$ cat config.mk
export PLATFORM = ihp-sg13g2
export DESIGN_NAME = credit_recouple_flat
export DESIGN_NICKNAME = d
export VERILOG_FILES = /design/src/rtl/credit_recouple_if.sv /design/src/rtl/credit_recouple.sv /design/src/flat_wrapper.sv
export SDC_FILE = /design/constraint.sdc
export NUM_CORES = 1
export LEC_CHECK = 0
export ABC_AREA = 0
export BUFFER_PORTS_ARGS = -buffer_cell sg13g2_buf_4
export CORE_MARGIN = 20
export CORE_UTILIZATION = 45
export CTS_CLUSTER_DIAMETER = 120
export DETAILED_ROUTE_END_ITERATION = 10
export PLACE_DENSITY = 0.65
export SLEW_MARGIN = 15
export SYNTH_ARGS = -nofsm -noshare
export SYNTH_HDL_FRONTEND = slang
export SYNTH_SLANG_ARGS = --single-unit
$ cat constraint.sdc
create_clock -name clk -period 2.1 [get_ports clk]
set_input_delay 0.105 -clock clk [delete_from_list [all_inputs] [get_ports clk]]
set_output_delay 0.105 -clock clk [all_outputs]
set_load 0.01 [all_outputs]
$ cat src/rtl/credit_recouple_if.sv
// dti: valid/ready/data stream interface used on the drain side of credit_recouple.
interface dti #(
    parameter int W = 16
);
    logic         valid;
    logic         ready;
    logic [W-1:0] data;
    modport producer(output valid, output data, input ready);
    modport consumer(input valid, input data, output ready);
endinterface

$ cat src/rtl/credit_recouple.sv
// credit_recouple: receive end of a credit link; buffers words and returns one credit per drained word.
module credit_recouple #(
    parameter int DEPTH          = 4,
    parameter bit OPT_ERR_STICKY = 1,
    parameter int W              = 16,
    localparam int AW            = $clog2(DEPTH)
) (
    input  logic          clk,
    input  logic          rst,
    input  logic          link_valid,
    input  logic [W-1:0]  link_data,
    output logic          link_credit,
    dti.producer          dout,
    output logic          err,
    output logic [AW:0]   level
);
    localparam logic [AW:0] FULL = DEPTH[AW:0];

    logic [W-1:0] mem_q [DEPTH];
    logic [AW:0]  wptr_q, wptr_d, rptr_q, rptr_d, fptr_q, fptr_d;
    logic [W-1:0] data_q, data_d;
    logic         valid_q, valid_d, credit_q, credit_d, err_q, err_d;
    logic         pop, push, avail, fetch;

    // fptr marks the next word to move into the output register; the register's
    // word keeps its slot (between rptr and fptr) until it is handshaken
    always_comb begin
        pop      = valid_q && dout.ready;
        push     = link_valid && ((wptr_q - rptr_q) != FULL || pop);
        avail    = (fptr_q != wptr_q) || push;
        fetch    = (!valid_q || dout.ready) && avail;
        wptr_d   = wptr_q + {{AW{1'b0}}, push};
        rptr_d   = rptr_q + {{AW{1'b0}}, pop};
        fptr_d   = fptr_q + {{AW{1'b0}}, fetch};
        valid_d  = fetch || (valid_q && !dout.ready);
        data_d   = !fetch ? data_q : (fptr_q == wptr_q) ? link_data : mem_q[fptr_q[AW-1:0]];
        credit_d = pop;
        err_d    = (link_valid && !push) || (OPT_ERR_STICKY && err_q);
    end

    always_ff @(posedge clk or negedge rst) begin
        if (!rst) begin
            wptr_q   <= '0;
            rptr_q   <= '0;
            fptr_q   <= '0;
            data_q   <= '0;
            valid_q  <= 1'b0;
            credit_q <= 1'b0;
            err_q    <= 1'b0;
        end else begin
            wptr_q   <= wptr_d;
            rptr_q   <= rptr_d;
            fptr_q   <= fptr_d;
            data_q   <= data_d;
            valid_q  <= valid_d;
            credit_q <= credit_d;
            err_q    <= err_d;
        end
    end

    always_ff @(posedge clk) begin
        if (push) mem_q[wptr_q[AW-1:0]] <= link_data;
    end

    assign dout.valid  = valid_q;
    assign dout.data   = data_q;
    assign link_credit = credit_q;
    assign err         = err_q;
    assign level       = wptr_q - rptr_q;
endmodule

$ cat src/flat_wrapper.sv
// flat-port wrapper written by rule: the top's interface ports become plain ports
module credit_recouple_flat 
#(
    parameter int DEPTH          = 4,
    parameter bit OPT_ERR_STICKY = 1,
    parameter int W              = 16,
    localparam int AW            = $clog2(DEPTH)
)
  (clk, rst, link_valid, link_data, link_credit, err, level, dout_valid, dout_data, dout_ready);
  dti #(.W(W)) dout_i ();
  input  logic clk;
  input  logic rst;
  input  logic link_valid;
  input  logic [W-1:0] link_data;
  output logic link_credit;
  output logic err;
  output logic [AW:0] level;
  output wire logic [$bits(dout_i.valid)-1:0] dout_valid;
  output wire logic [$bits(dout_i.data)-1:0] dout_data;
  input wire logic [$bits(dout_i.ready)-1:0] dout_ready;
  assign dout_valid = dout_i.valid;
  assign dout_data = dout_i.data;
  assign dout_i.ready = dout_ready;
  credit_recouple #(.DEPTH(DEPTH), .OPT_ERR_STICKY(OPT_ERR_STICKY), .W(W)) u_core (.clk(clk), .rst(rst), .link_valid(link_valid), .link_data(link_data), .link_credit(link_credit), .dout(dout_i), .err(err), .level(level));
endmodule
---- Word-level counts from Yosys, hierarchy flattened ----
Memories as Yosys holds them, arrays and structs flattened.
Cells that the tools add are included.
W data, S select, Z words.
word-level totals
  memory bits (writable) .................. 64
  bits in registers ....................... 28
  word-level logic and storage cells ...... 31
  output and inout bits ................... 22
  input port bits ......................... 20
  memories ................................ 1
memory list
  memory        words  width  read ports  clocked after memory_dff  write ports  line                   source
  u_core.mem_q  4      16     1           0                         1            credit_recouple.sv:19  logic [W-1:0] mem_q [DEPTH];
operators by class
  add/subtract/negate cells ............... 4
  equality and inequality tests ........... 3
  reduce and logical (&&, ||, !) cells .... 13
  muxes and demuxes ....................... 3
operators with widths
  cell                  number
  $mux W16              1
  $add A3 B1 Y3         3
  $logic_and A1 B1 Y1   5
  $logic_or A1 B1 Y1    5
  $eq A3 B3 Y1          1
  $logic_not A1 Y1      3
  $ne A3 B3 Y1          1
  $ne A3 B3 Y1 const B  1
  $sub A3 B3 Y3         1
  $mux W1               2

---- Depth between registers and ports, before layout ----
Gate-level depths: netlist (run 1).
  depth after elaboration ................. 7
  mapped depth ............................ 8
  mapped depth without buffers ............ 4

---- Least setup slack after synthesis (run 1) ----
Ideal clock, no wire load.
  path type ............................... register to register
  from .................................... register u_core.wptr_q[1]
  to ...................................... register u_core.data_q[10] (netlist: u_core.dout.data[10])
  arrival ................................. 1.044 ns
  required time ........................... 1.978 ns
  stages on the path, launching flop included .. 8
  path slack .............................. 0.934 ns
  buffers on the path ..................... 3
  cell sequence ........................... dfrbpq_1 xnor2_1 nand4_1 buf_4 a22oi_1 buf_8 buf_16 mux2_1
on the way
  word-level cells in the longest chain between the ends .. 6
  elaborated cells between the ends (all ways) .. 9
  classes of those cells .................. add/sub (1); eq/ne (3); mux (1); reduce/logical (4)
ends and longest elaborated chain
  item                    line                   source
  from (decl)             credit_recouple.sv:20  logic [AW:0] wptr_q, wptr_d, rptr_q, rptr_d, fptr_q, fptr_d;
  from (signal assigned)  credit_recouple.sv:51  wptr_q <= wptr_d;
  $sub A3 B3 Y3           credit_recouple.sv:29  push = link_valid && ((wptr_q - rptr_q) != FULL || pop);
  $ne A3 B3 Y1            credit_recouple.sv:29
  $logic_or A1 B1 Y1      credit_recouple.sv:29
  $logic_and A1 B1 Y1     credit_recouple.sv:29
  $logic_or A1 B1 Y1      credit_recouple.sv:30  avail = (fptr_q != wptr_q) || push;
  $logic_and A1 B1 Y1     credit_recouple.sv:31  fetch = (!valid_q || dout.ready) && avail;
  to (signal assigned)    credit_recouple.sv:54  data_q <= data_d;
  to (decl)               credit_recouple.sv:21  logic [W-1:0] data_q, data_d;
Several ways; a longest one is shown, not always the timed one.
A chain may end at the register's enable or synchronous reset.

---- Worst setup path after layout (run 1) ----
  from .................................... register u_core.fptr_q[0]
  to ...................................... register u_core.data_q[3] (netlist: u_core.dout.data[3])
on the way
  word-level cells in the longest chain between the ends .. 3
  elaborated cells between the ends (all ways) .. 6
  classes of those cells .................. eq/ne (2); mux (1); reduce/logical (2); memory (1)
ends and longest elaborated chain
  item                                                                    line                   source
  from (decl)                                                             credit_recouple.sv:20
  from (signal assigned)                                                  credit_recouple.sv:53  fptr_q <= fptr_d;
  parallel branches: the longest is 3 deep, another holds $mem_v2 Z4 W16  --
Parallel ways; which one is timed is not known.

==> reports/metrics.cfg, run 1 <==
[pwr]
p_per_area_mw_per_mm2=801
power.leakage_uw=0.507
ir_drop_v=0.0129
finalPower_uw=7510

[outcome]
violations=fanout limit
run_status=complete, but fails checks

[placement]
placed_area_sq_mm=0.00865
place_congestion=0.481
dp_hpwl_mm=8.75
io_buffers=41
dp.cells=383

[sta]
fin_tns_setup_ps=0
min_period_over_period_pct=78.5
finalSetupViolations=0
hold_viol_final=0
fmax_mhz=606
post-route-min-period_ps=1650
slew_headroom_pct=82.8
skew_ps=4.48
drv_slew=0
drv_fanout=1
rsz0062_at_grt=false
worstMarginPinSlew_ps=432

[min_path]
hp-class=flop to flop

[setup_path]
cp_max_fo=8
arrival_ps=1870
startpoint_type=flop
endpoint_kind=flop
worstSetupPathType=flop to flop
cp.required_ps=2320

[floorplan]
core_sq_mm=0.0163
die_area_sq_mm=0.0293
ios=42
nWellTaps=0
initial_core_util_pct=47.6
die_h_um=171
rows=33
die_w_um=171

[routing]
routed_wl_mm=11.7
drtIter0Drc=83
ant_nets=0
routedWlPerCell_um=27.7
via_per_inst=5.72
drt_pass1_iterations=4
drc=0
vias=2418

[cts]
cts-root-buf=buf_4
cts_tree=built
cts_resized=0
cts_buffers=17
htree_num_levels=4
clock_latency_ps=340
clock-sinks=92
ctsLongestPathBuffers=2
clk_pin_slew_ps=40
postCtsSetupBuffers=0

[global_route]
grt_remaining_overflow=0
grt_pass1_vias=2834
grt_max_degree=17
antenna_found_initial=0
grt_pass1_wl_mm=18.7
gr-usage-all-layers_pct=5.89

[final_layout]
layout_commonest_cell=mux2_1
final_cell_mix=mux2_1 (96), dfrbpq_1 (92), tiehi (64), buf_4 (42), buf_1 (23)
syn_to_final_growth_pct=21.0
nets=441
stdcell_area_sq_mm=0.00937
drive_gt1_share_pct=13.9
final_cells=423
n_antenna_cell=0
fin_util_pct=57.6

[run]
maxCapViolations=0

[logic_synthesis]
synth_top_flop_cell=dfrbpq_1
yosys_warnings=1
syn_inst=275
syn_area_sq_mm=0.00775
synth_cell_type_count=25
synth-seq-cells=92
yosysSeqAreaShare_pct=58.2
syn_area_per_cell_sq_um=28.2

## layout make-up
cell class              count  area [sq um]
clock buffers              17           392
repair buffers             84          1080
flip-flops and latches     92          4510
inverters                   5          27.2
fillers                   793          6910
multi-input cells         157          2880
clock inverters             4          21.8
tie cells                  64           464
## timing repair
action | 4_1_cts | 5_1_grt
hold buffers | 19 | 0
hold endpoints to repair | 75 | 0
setup endpoints to repair | 0 | 0
## synthesized netlist by cell type, types with 3 or more instances
cell / instances / area [sq um]
and2_1: 3 / 27.2
nand2_1: 4 / 29.0
a22oi_1: 3 / 32.5
xnor2_1: 14 / 203
nand4_1: 4 / 43.5
xor2_1: 3 / 43.5
buf_8: 5 / 118
mux4_1: 16 / 610
buf_2: 5 / 45.4
inv_1: 5 / 27.2
mux2_1: 96 / 1740
buf_4: 7 / 102
nand3_1: 3 / 27.2
dfrbpq_1: 92 / 4510
## report_power, final
part	total [uW]	internal (uW)	switching, uW
Combinational	2520	1680	840
Sequential	3980	3620	362
Clock	1010	581	432
## per-layer routing
layer | part of all wire [%] | up-vias | track usage [%] | routed length (um)
Metal1 | - | 1313 | - | -
Metal2 | 53 | 1092 | 14.3 | 6180
Metal3 | 47 | 13 | 9.73 | 5480
Metal4 | 0.64 | 0 | 0.0157 | 75
Metal5 | 0 | - | 0 | 0
## flip-flops by register name (all words and copies together), names as in the netlist
signal	flops
u_core.fptr_q	3
u_core.wptr_q	3
u_core.dout.valid	1
u_core.err	1
u_core.rptr_q	3
u_core.dout.data	16
u_core.mem_q	64
u_core.link_credit	1
## critical path, cell delays in order, from the launching register on
cell and delay [ps]:
dfrbpq_1 330, xnor2_1 140, nand3_1 320, a22oi_1 260, buf_1 270, mux2_1 210
## stage by stage
stage          worst slack, ps  hold WS [ps]
4_1_cts                    396           294
3_3_place_gp               404           275
3_5_place_dp               408           285
5_1_grt                    264           303
2_1_floorplan              934           202
6_report                   451           287
## path summary, 6_finish.rpt
kind,depth (start not counted),slack (ps),to,from
worst min register to register,1,290,u_core.err,u_core.err
max in group asynchronous,4,1160,u_core.dout.data[13],rst
min in group asynchronous,2,350,u_core.dout.data[4],rst
worst max register to register,5,450,u_core.dout.data[3],u_core.fptr_q[0]
worst max-delay path,5,450,u_core.dout.data[3],u_core.fptr_q[0]
worst min-delay path,1,290,u_core.err,u_core.err
## kinds of logic (layout without fill, tap and decap cells)
logic type,Yosys count,in the layout,synth area share [%]
xor gates and xnor gates,17,17,3.19
AOI/OAI and AO/OA,5,5,0.701
muxes,112,112,30.4
other,1,64,0.0937
and+or+nand+nor,23,23,2.93
buffers and inverters,25,110,4.54
DFF,92,92,58.2
(Power assumes the default switching activity.)
==> inputs of run 2 (changes only) <==
- ABC_AREA: 0 -> 1
- clock period: 2.1 -> 1.7 ns (I/O delays scaled with it)
==> reports/metrics.cfg, run 2 <==
[sta]
hold_viol_final=0
min_period_over_period_pct=83.1
worstMarginPinSlew_ps=238
fmax_mhz=708
slew_headroom_pct=90.5
post-route-min-period_ps=1410
fin_tns_setup_ps=0
drv_fanout=1
drv_slew=0
finalSetupViolations=0
skew_ps=5.09
rsz0062_at_grt=false

[pwr]
p_per_area_mw_per_mm2=924
swShare_pct=28.6
internal_power_uw=6210
power.leakage_uw=0.475
p_sw_uw=2490
clkPwrFrac_pct=14.3
p_seq_share_pct=54.5
ir_drop_v=0.0164
combPwrFrac_pct=31.2

[setup_path]
worstSetupPathType=flop to flop
critPathSlowestCell=dfrbpq_1
startpoint_type=flop
path_cells=xor2_1, nor2b_2, nand2_2, nand2_2, nor2_2, nand2_2, buf_1, o21ai_1
arrival_ps=1610
cp_max_fo=8
cp.required_ps=1900
cpPeakStageDelay_ps=260
endpoint_kind=flop
cp_common_cell=nand2_2

[global_route]
grt_pass1_wl_mm=22.1
grt_pass1_vias=3575
gr-usage-all-layers_pct=6.66
grt_remaining_overflow=0
antenna_found_initial=0
grt_max_degree=17

[floorplan]
die_w_um=171
ios=42
nWellTaps=0
initial_core_util_pct=47.5
core_sq_mm=0.0163
die_area_sq_mm=0.0293
rows=33
die_h_um=171

[routing]
via_per_inst=5.52
routed_wl_mm=13.7
drc=0
drt_pass1_iterations=4
ant_nets=0
routedWlPerCell_um=22.1
vias=3422
drtIter0Drc=152

[placement]
io_buffers=41
dp_hpwl_mm=10.5
place_congestion=0.476

[logic_synthesis]
synth_area_leaders=dfrbpq_1 (58%), nand2_1 (9.8%), a21oi_1 (7.7%), o21ai_1 (7.5%), nor2_1 (3.3%)
synth-seq-cells=92
yosysTopAreaCell=dfrbpq_1
syn_area_per_cell_sq_um=16.6
yosysTopAreaCellShare_pct=58.2
synth_most_common_cell=nand2_1
syn_inst=466
yosys-top-cells-count=nand2_1 (105), dfrbpq_1 (92), a21oi_1 (66), o21ai_1 (64), nor2_1 (35)
synth_cell_type_count=22
syn_area_sq_mm=0.00774
yosys_warnings=1
yosysSeqAreaShare_pct=58.2
synth_top_flop_cell=dfrbpq_1

[min_path]
hp-class=input pin to flop

[final_layout]
fillCellCount=906
nets=638
register_area_sq_mm=0.00451
final_cell_mix=nand2_1 (105), dfrbpq_1 (92), a21oi_1 (66), o21ai_1 (64), tiehi (64)
layout_commonest_cell=nand2_1
syn_to_final_growth_pct=21.6
multi_input_area_sq_mm=0.00277
largest_register_ffs=64
drive_gt1_share_pct=11.9
fin_util_pct=57.8
n_antenna_cell=0

[cts]
cts_tree=built
clock-sinks=92
hold_buffers=10
htree_num_levels=4
clock_latency_ps=340
cts-root-buf=buf_4
clk_pin_slew_ps=30
cts_resized=0
postCtsSetupBuffers=0
ctsLongestPathBuffers=2
cts_buffers=17

[outcome]
violations=fanout limit
run_status=complete, but fails checks

[run]
maxCapViolations=0

==> run 2: cell families after synthesis <==
| family | after synthesis | synth area share [%] |
|---|---|---|
| AND/OR/NAND/NOR | 157 | 15.4 |
| AO/OA/AOI/OAI | 147 | 17.7 |
| flip-flops | 92 | 58.2 |
| buffers and inverters | 55 | 6.00 |
| XOR/XNOR | 14 | 2.62 |
| other | 1 | 0.0937 |
==> run 2: through the flow <==
step / cells / instance area [sq um] / power (uW) / worst slack (ps) / hold slack, ps
floorplan: 529 / 8200 / 6450 / 588 / 182
global placement: 589 / 8840 / 7410 / 343 / 276
detailed placement: 589 / 8840 / 7490 / 289 / 276
CTS: 620 / 9420 / 8770 / 278 / 1.40
global route: 620 / 9420 / 9240 / 145 / 5.80
finish: 620 / 9420 / 8700 / 287 / 14.4
==> run 2: layout make-up <==
cell class	instances	share of cell area (%)
timing repair buffer	99	12.0
inverter	26	1.50
multi-input combinational	318	29.4
sequential	92	47.9
clock buffer	17	4.16
tie	64	4.93
clock inverter	4	0.231
==> run 2: power groups by stage <==
stage                     clock network (uW)  registers (uW)  logic, uW
after global placement                     0            4760       2650
after global routing                    1350            4820       3070
after detailed placement                   0            4780       2720
after floorplan                            0            4680       1780
after CTS                               1270            4750       2750
final                                   1240            4740       2720
==> run 2: critical path: cells and delay by family, from the launching register on <==
| family | cells | cell delay (ps) |
|---|---|---|
| XOR/XNOR | 1 | 200 |
| AND/OR/NAND/NOR | 5 | 490 |
| flip-flops | 1 | 260 |
| buffers and inverters | 1 | 190 |
| AO/OA/AOI/OAI | 1 | 120 |
==> run 2: path summary, 6_finish.rpt <==
kind / slack [ps] / end / start / cells past startpoint
max in group asynchronous: 910 / u_core.dout.data[7] / rst / 4
min: 10 / u_core.mem_q[2][4] / link_data[4] / 3
max reg2reg: 290 / u_core.mem_q[2][9] / u_core.wptr_q[1] / 8
max: 290 / u_core.mem_q[2][9] / u_core.wptr_q[1] / 8
min in group asynchronous: 310 / u_core.err / rst / 2
min reg2reg: 280 / u_core.rptr_q[2] / u_core.rptr_q[2] / 1
==> run 2: routing by layer <==
| layer | vias to the layer above | track usage (%) | wire (um) | share of wire [%] |
|---|---|---|---|---|
| Metal5 | - | 0 | 0 | 0 |
| Metal4 | 0 | 0 | 195 | 1.4 |
| Metal3 | 33 | 10.1 | 5580 | 41 |
| Metal2 | 1529 | 17.4 | 7900 | 58 |
| Metal1 | 1860 | - | - | - |
==> inputs of run 3 (changes only) <==
- clock period: 1.7 -> 1.47 ns (I/O delays scaled with it)
==> reports/metrics.cfg, run 3 (synthesized netlist as in run 2, its figures left out) <==
[cts]
clk_pin_slew_ps=40
clock-sinks=92
htree_num_levels=4
clock_latency_ps=340
cts-root-buf=buf_4
cts_buffers=17
cts_tree=built
ctsLongestPathBuffers=2

[placement]
io_buffers=41
placed_area_sq_mm=0.00891
place_congestion=0.477
dp_hpwl_mm=10.4

[global_route]
grt_pass1_wl_mm=22.0
grt_max_degree=17
antenna_found_initial=0
grt_pass1_vias=3589
gr-usage-all-layers_pct=6.64
grt_remaining_overflow=0

[routing]
routed-wl-metal3_mm=5.53
top_layer_used=Metal4
vias=3429
routed_wl_mm=13.6
drt_pass1_iterations=4
drtIter0Drc=135
metal2_length_mm=7.86
via_per_inst=5.40
drc=0
routedWlPerCell_um=21.4
wl_metal4_um=220
ant_nets=0

[min_path]
hp-class=input pin to flop

[floorplan]
ios=42
initial_core_util_pct=47.5
core_sq_mm=0.0163
nWellTaps=0
die_h_um=171
rows=33
die_area_sq_mm=0.0293
die_w_um=171

[setup_path]
startpoint_type=flop
endpoint_kind=flop
arrival_ps=1560
worstSetupPathType=flop to flop
cp.required_ps=1680
cp_max_fo=6

[final_layout]
syn_to_final_growth_pct=24.8
multi_input_area_sq_mm=0.00277
register_area_sq_mm=0.00451
final_cell_mix=nand2_1 (104), dfrbpq_1 (92), a21oi_1 (66), o21ai_1 (64), tiehi (64)
largest_register_ffs=64
drive_gt1_share_pct=13.1
fillCellCount=876
layout_commonest_cell=nand2_1
nets=653
n_antenna_cell=0
stdcell_area_sq_mm=0.00966

[pwr]
ir_drop_v=0.0155
combPwrFrac_pct=32.1
p_sw_uw=2900
clkPwrFrac_pct=14.2
p_per_area_mw_per_mm2=1050
internal_power_uw=7290
power.leakage_uw=0.471
swShare_pct=28.5
p_seq_share_pct=53.7

[sta]
rsz0062_at_grt=false
skew_ps=3.67
post-route-min-period_ps=1350
worstMarginPinSlew_ps=226
drv_slew=0
min_period_over_period_pct=92.1
slew_headroom_pct=91.0
fmax_mhz=738
finalSetupViolations=0
hold_viol_final=0
fin_tns_setup_ps=0
drv_fanout=1

[run]
maxCapViolations=0

[outcome]
violations=fanout limit
run_status=complete, but fails checks

-- run 3: cell types whose count changed in the layout (fill, tap and decap cells not counted) --
cell / before / now
dlygate4sd3_1: 10 / 18
buf_2: 3 / 6
buf_4: 44 / 47
buf_8: 16 / 18
buf_1: 43 / 42
nand2_1: 105 / 104
nand2_2: 7 / 8
-- run 3: what timing repair did --
action,CTS,global route
setup buffers,0,4
hold buffers,18,0
setup endpoints to repair,0,15
endpoints found under the hold margin,60,0
resized for setup,0,3
-- run 3: final timing paths --
path	slack [ps]	start	to	cells after the start
setup / recovery	120	u_core.wptr_q[0]	u_core.mem_q[3][1]	10
hold / removal	20	link_data[14]	u_core.mem_q[0][14]	3
setup reg to reg	120	u_core.wptr_q[0]	u_core.mem_q[3][1]	10
hold reg to reg	280	u_core.rptr_q[2]	u_core.rptr_q[2]	1
max in group asynchronous	860	rst	u_core.wptr_q[2]	3
min in group asynchronous	320	rst	u_core.link_credit	2
-- run 3: metrics by stage --
stage | worst slack, ps | total power (uW) | cells | hold WS [ps] | util (%)
floorplan | 358 | 7460 | 529 | 171 | -
global placement | 150 | 8660 | 592 | 274 | 54.7
detailed placement | 98.5 | 8730 | 592 | 279 | 54.7
CTS | 82.4 | 10200 | 631 | 14.0 | 59.0
global route | 20.5 | 10800 | 635 | 15.4 | 59.3
finish | 115 | 10200 | 635 | 21.4 | 59.3
-- run 3: final cells by class --
cell class / instances / area share (%)
tie cells: 64 / 4.81
flip-flops and latches: 92 / 46.6
clock buffers: 17 / 4.06
clock inverters: 4 / 0.225
inverters: 26 / 1.46
multi-input cells: 318 / 28.7
repair buffers: 114 / 14.2
-- run 3: critical path, stage by stage, from the launching register on --
cell,delay (ps)
dfrbpq_1,230
inv_1,90
nand2_2,70
nor2b_2,110
nand2_2,40
nand2_2,110
nor2_2,130
nand2_2,140
buf_4,120
buf_1,100
o21ai_1,90
-- run 3: per-layer routing --
layer   vias to the layer above  track usage (%)
Metal4                        0                0
Metal2                     1501             17.8
Metal1                     1891                -
Metal5                        -                0
Metal3                       37             9.68
-- run 3: power groups by stage --
stage	sequential [uW]	clock, uW	combinational, uW
3_5_place_dp	5510	0	3220
3_3_place_gp	5490	0	3170
2_1_floorplan	5410	0	2050
5_1_grt	5560	1560	3710
4_1_cts	5480	1480	3270
6_report	5470	1450	3280
